$ cat src/rtl/regfile_scoreboard.sv
// 32x32 register file (r0 = 0) with two combinational read ports and per-register in-flight write counters for RAW stalls.
// Reads are zero latency; issue stalls via issue_ready when a counter saturates. `REGFILE_WB_BYPASS_EN` forwards same-cycle writeback.
module regfile_scoreboard #(
  parameter int NREG  = 32,
  parameter int CNT_W = 2,
  localparam int IW   = $clog2(NREG)
) (
  input  logic          clk,
  input  logic          rst_n,
  input  logic [IW-1:0] reg_idx,
  input  logic          reg_we,
  input  logic [31:0]   reg_data,
  input  logic [IW-1:0] rj_idx,
  input  logic [IW-1:0] rk_idx,
  output logic [31:0]   rj_data,
  output logic [31:0]   rk_data,
  output logic          rj_busy,
  output logic          rk_busy,
  input  logic          issue_valid,
  input  logic          issue_wr,
  input  logic [IW-1:0] issue_rd,
  output logic          issue_ready,
  input  logic          flush_i
);

  localparam logic [CNT_W-1:0] CNT_ONE = CNT_W'(1);
  localparam logic [CNT_W-1:0] CNT_MAX = '1;

  logic [31:0]      regs [NREG];
  logic [CNT_W-1:0] cnt  [NREG];
  logic [NREG-1:0]  inc_v;
  logic [NREG-1:0]  dec_v;
  logic [31:0]      rj_reg;
  logic [31:0]      rk_reg;
  logic             rj_cnt_nz;
  logic             rk_cnt_nz;

  // Ready looks only at the registered count; a same-cycle writeback is not credited.
  assign issue_ready = (cnt[issue_rd] != CNT_MAX) | ~issue_wr | (issue_rd == '0);

  always_comb begin
    inc_v = '0;
    dec_v = '0;
    for (int i = 1; i < NREG; i++) begin
      inc_v[i] = issue_valid & issue_wr & issue_ready & (issue_rd == IW'(i));
      dec_v[i] = reg_we & (reg_idx == IW'(i));
    end
  end

  always_ff @(posedge clk or negedge rst_n) begin
    if (!rst_n) begin
      for (int i = 0; i < NREG; i++) begin
        regs[i] <= '0;
        cnt[i]  <= '0;
      end
    end else begin
      if (reg_we && reg_idx != '0)
        regs[reg_idx] <= reg_data;
      for (int i = 0; i < NREG; i++) begin
        // Flush empties the pipe, so no writebacks remain outstanding; a later stray one saturates at 0.
        if (flush_i)
          cnt[i] <= '0;
        else if (inc_v[i] && !dec_v[i])
          cnt[i] <= cnt[i] + CNT_ONE;
        else if (dec_v[i] && !inc_v[i] && cnt[i] != '0)
          cnt[i] <= cnt[i] - CNT_ONE;
      end
    end
  end

  assign rj_reg    = (rj_idx == '0) ? 32'd0 : regs[rj_idx];
  assign rk_reg    = (rk_idx == '0) ? 32'd0 : regs[rk_idx];
  assign rj_cnt_nz = (rj_idx != '0) && (cnt[rj_idx] != '0);
  assign rk_cnt_nz = (rk_idx != '0) && (cnt[rk_idx] != '0);

`ifdef REGFILE_WB_BYPASS_EN
  logic rj_fwd;
  logic rk_fwd;

  assign rj_fwd  = reg_we && (reg_idx == rj_idx) && (rj_idx != '0);
  assign rk_fwd  = reg_we && (reg_idx == rk_idx) && (rk_idx != '0);
  assign rj_data = rj_fwd ? reg_data : rj_reg;
  assign rk_data = rk_fwd ? reg_data : rk_reg;
  assign rj_busy = rj_fwd ? (cnt[rj_idx] > CNT_ONE) : rj_cnt_nz;
  assign rk_busy = rk_fwd ? (cnt[rk_idx] > CNT_ONE) : rk_cnt_nz;
`else
  assign rj_data = rj_reg;
  assign rk_data = rk_reg;
  assign rj_busy = rj_cnt_nz;
  assign rk_busy = rk_cnt_nz;
`endif

endmodule
$ cat config.mk
export PLATFORM = ihp-sg13g2
export DESIGN_NAME = regfile_scoreboard
export DESIGN_NICKNAME = d
export VERILOG_FILES = /design/src/rtl/regfile_scoreboard.sv
export SDC_FILE = /design/constraint.sdc
export NUM_CORES = 2
export LEC_CHECK = 0
export BUFFER_PORTS_ARGS = -buffer_cell sg13g2_buf_2
export CORE_ASPECT_RATIO = 1.2
export CORE_MARGIN = 24
export CORE_UTILIZATION = 40
export DETAILED_ROUTE_END_ITERATION = 10
export SLEW_MARGIN = 20
export SYNTH_ARGS = -nofsm -noshare
export SYNTH_HDL_FRONTEND = slang
export SYNTH_SLANG_ARGS = --single-unit
$ cat constraint.sdc
create_clock -name clk -period 1.8 [get_ports clk]
set_input_delay 0.18 -clock clk [delete_from_list [all_inputs] [get_ports clk]]
set_output_delay 0.18 -clock clk [all_outputs]
set_load 0.03 [all_outputs]
==> results.md <==
- Syn_nets: 4025
- Largest net degree at the start of global routing: 17
- Max Clock Skew: approximately 4.5 ps
- Inserted Diodes: 0
- Post-layout util: between 40% and 50%
- Most common cell after layout, fill and taps aside: mux2_1
- Worst path top cell family by delay: buffers and inverters
- Depth of the most critical reg-to-reg path: 9
- Post-route ant nets: 0
- First-pass GRT wire length: roughly 340000 um
- Kind of critical path: primary input to primary output
- Io pins: between 100 and 150
- Worst Tran Pin Value: just over 500 ps
- Total Power: between 70 and 80 mW
- Fmax: 578 MHz
- Crit start category: primary input
- Top cells by area, synth: dfrbpq_1 (49%), mux4_1 (21%), mux2_1 (19%)
- Post-detailed-route wirelength per cell: approximately 50 um
- Gr usage total: 9.36%
- Metal3 WL: around 110000 um
- Sequential area share after synthesis: between 40% and 50%
- Stages on the worst setup path: 8
- Crit path largest cell delay: between 200 and 300 ps
- Bufs and invs on worst path: 5
- Syn Inst Count: 3967
- Root buf cell: buf_16
- Yosys top cell area share: 48.5%
- Flop-to-flop setup slack: between 150 and 200 ps
- # nets final: around 4700
- Critical Path End Type: primary output
- Core area: around 260000 um^2
- Leading area contributor after synthesis: dfrbpq_1
- Hold endpoint: cnt[47]
- Metal4 WL: 4950 um
- Final instance area: between 100000 and 150000 um^2
- WHS Path Cells: 5
- Final setup fails: 0
- Clock-pin slew on the worst setup and hold paths: roughly 20 ps
- Area Growth Syn to Fin: 13.5%
- Worst path slowest cell: mux4_1
- Max-slew violation count: 0
- Most frequent cells in the layout: mux2_1 (1130), dfrbpq_1 (1037), mux4_1 (595)
- Post-DP Area: ~110000 um^2
- Arr. time, crit path: between 1500 and 2000 ps
- Worst reg2reg endpoint: cnt[38]
- Status: complete, but fails checks
- Ys Warns: 1
- Fraction of layout instances using a drive strength above 1: roughly 17%
- Min setup slack post-route: slightly below 70 ps
- Die Y-Extent: about 610 um
- Critical path's most frequent cell: buf_2
- Failing checks: fanout limit
- Setup repair after global routing missed its margin: true
- Row Count: ~150
- Final Hold Fails: 0
- Cell area after synthesis: about 110000 um^2
- Vias per inst: between 7 and 8
- PortBufs: about 120
- # DRC: 0
- CP cell instances: buf_2 -> buf_4 -> buf_8 -> buf_2 -> mux4_1 -> mux4_1 -> mux2_1 -> buf_2
- Worst EP required: 1620 ps
- Number of global-route vias before repair: between 30000 and 40000
- N_taps: 0
- Placer congestion estimate: between 0.4 and 0.5
- Netlist cell types: 35
- Worst slew margin: 79.6%
- Starting Density: between 40% and 50%
- Final period util: between 90% and 100%
- Htree depth: 5
- Fill cells: 14081
- Peak supply drop: just over 0.006 V
- Critical-path maximum fanout: 7
- Die footprint: 318000 um^2
- Via count: between 30000 and 40000
- WL Metal2: 125000 um
- Register bit total from synthesis: 1054
- Initial antenna violation count: 1
- Worst hold start: issue_rd[3]
- Min-Delay Path Class: primary input to register
- Leakage power: ~9900 nW
- Average cell area after synthesis: 26.8 um^2
- DR pass1 iterations: 5
- CTS sink count: around 1100
- Die W: about 520 um
- Tmin final: roughly 1700 ps
- Power density cells: just under 600 nW/um^2
- Max Cap Viol: 0
- CTS Buffer Depth: 4
- Max-fanout violation count: 1
- DRT iter0 DRCs: 1973
- Dpl ws: -55.7 ps
- Hold slack: roughly 150 ps
- CTS tree: built
- CTS Buf Count: between 150 and 200
- Worst skew pair latency: around 420 ps
- RR Startpoint: cnt[55]
- DRT Wirelength: roughly 240000 um
- DP Wirelength: 180000 um
- Total gr overflow: 0
[timing repair]
| item | 4_1_cts | 5_1_grt |
|---|---|---|
| resized for setup | 18 | 31 |
| gates cloned | 0 | 0 |
| setup endpoints to repair | 4 | 25 |
| pin swaps | 3 | 4 |
| setup buffers | 2 | 0 |
| hold endpoints to repair | 115 | 6 |
| hold buffers | 33 | 1 |
[per-stage QoR]
step                      setup TNS [ps]  std cells
after CTS                          -14.6       4674
after global routing                -254       4675
after global placement              -169       4454
after floorplan                        0       3967
final                                  0       4675
after detailed placement            -496       4454
[cell usage after synthesis]
| cell | instances |
|---|---|
| a21o_1 | 7 |
| a21oi_1 | 83 |
| a221oi_1 | 20 |
| a22oi_1 | 69 |
| and2_1 | 11 |
| and3_1 | 10 |
| buf_1 | 236 |
| buf_16 | 4 |
| buf_2 | 163 |
| buf_4 | 105 |
| buf_8 | 31 |
| dfrbpq_1 | 1054 |
| inv_1 | 76 |
| inv_4 | 1 |
| mux2_1 | 1135 |
| mux4_1 | 595 |
| nand2_1 | 33 |
| nand2b_1 | 39 |
| nand2b_2 | 1 |
| nand3_1 | 11 |
| nand3b_1 | 9 |
| nand4_1 | 13 |
| nor2_1 | 86 |
| nor2_2 | 2 |
| nor2b_1 | 39 |
| nor2b_2 | 7 |
| nor3_1 | 56 |
| nor3_2 | 7 |
| nor4_1 | 6 |
| nor4_2 | 3 |
| o21ai_1 | 28 |
| or2_1 | 24 |
| or4_2 | 1 |
| xnor2_1 | 1 |
| xor2_1 | 1 |
[per-layer routing]
layer   part of all wire, %  up-vias  GRT usage, %
Metal5                    0        -             0
Metal3                   45      601          15.4
Metal4                  2.1        0         0.179
Metal2                   53    18064          22.5
Metal1                    -    17989             -
[kinds of logic after synthesis]
logic type                Yosys count  share of synthesized area, %
AOI/OAI and AO/OA                 207                          2.01
DFF                              1054                          48.5
muxes                            1730                          40.7
xor gates and xnor gates            2                        0.0273
and+or+nand+nor                   358                          3.07
buffers and inverters             616                          5.69
[layout make-up]
class                   count  area (um^2)  area share, %
inverters                  77          425          0.351
clock buffers             185         8390           6.95
repair buffers           1061        11600           9.56
multi-input cells        2297        48800           40.4
clock inverters             1         7.26        0.00601
flip-flops and latches   1054        51700           42.8
[registers in the layout, indices dropped and copies added (netlist names)]
name	cells
cnt	62
regs	992
[worst max path at each step]
stage	slack, ps	startpoint	end
6_report	70	rj_idx[0]	rj_data[13]
2_1_floorplan	370	issue_rd[0]	issue_ready
5_1_grt	-160	cnt[61]	issue_ready
3_5_place_dp	-60	reg_idx[1]	regs[840]
4_1_cts	-10	cnt[61]	issue_ready
3_3_place_gp	-30	reg_idx[1]	regs[839]
[worst register-to-register path, stage delays in order (launching register included)]
cell and delay, ps:
dfrbpq_2 220, mux4_1 190, mux2_1 100, nor2_1 30
or4_2 290, buf_1 190, buf_1 150, buf_1 100
a221oi_1 140, nor3_1 70
[report_power, final]
part / total (mW) / switching, mW / internal (mW)
Clock: 22.4 / 7.46 / 15.0
Sequential: 39.5 / 2.20 / 37.3
Combinational: 9.50 / 3.55 / 5.95
Total: 71.4 / 13.2 / 58.2
(Power assumes the default switching activity.)
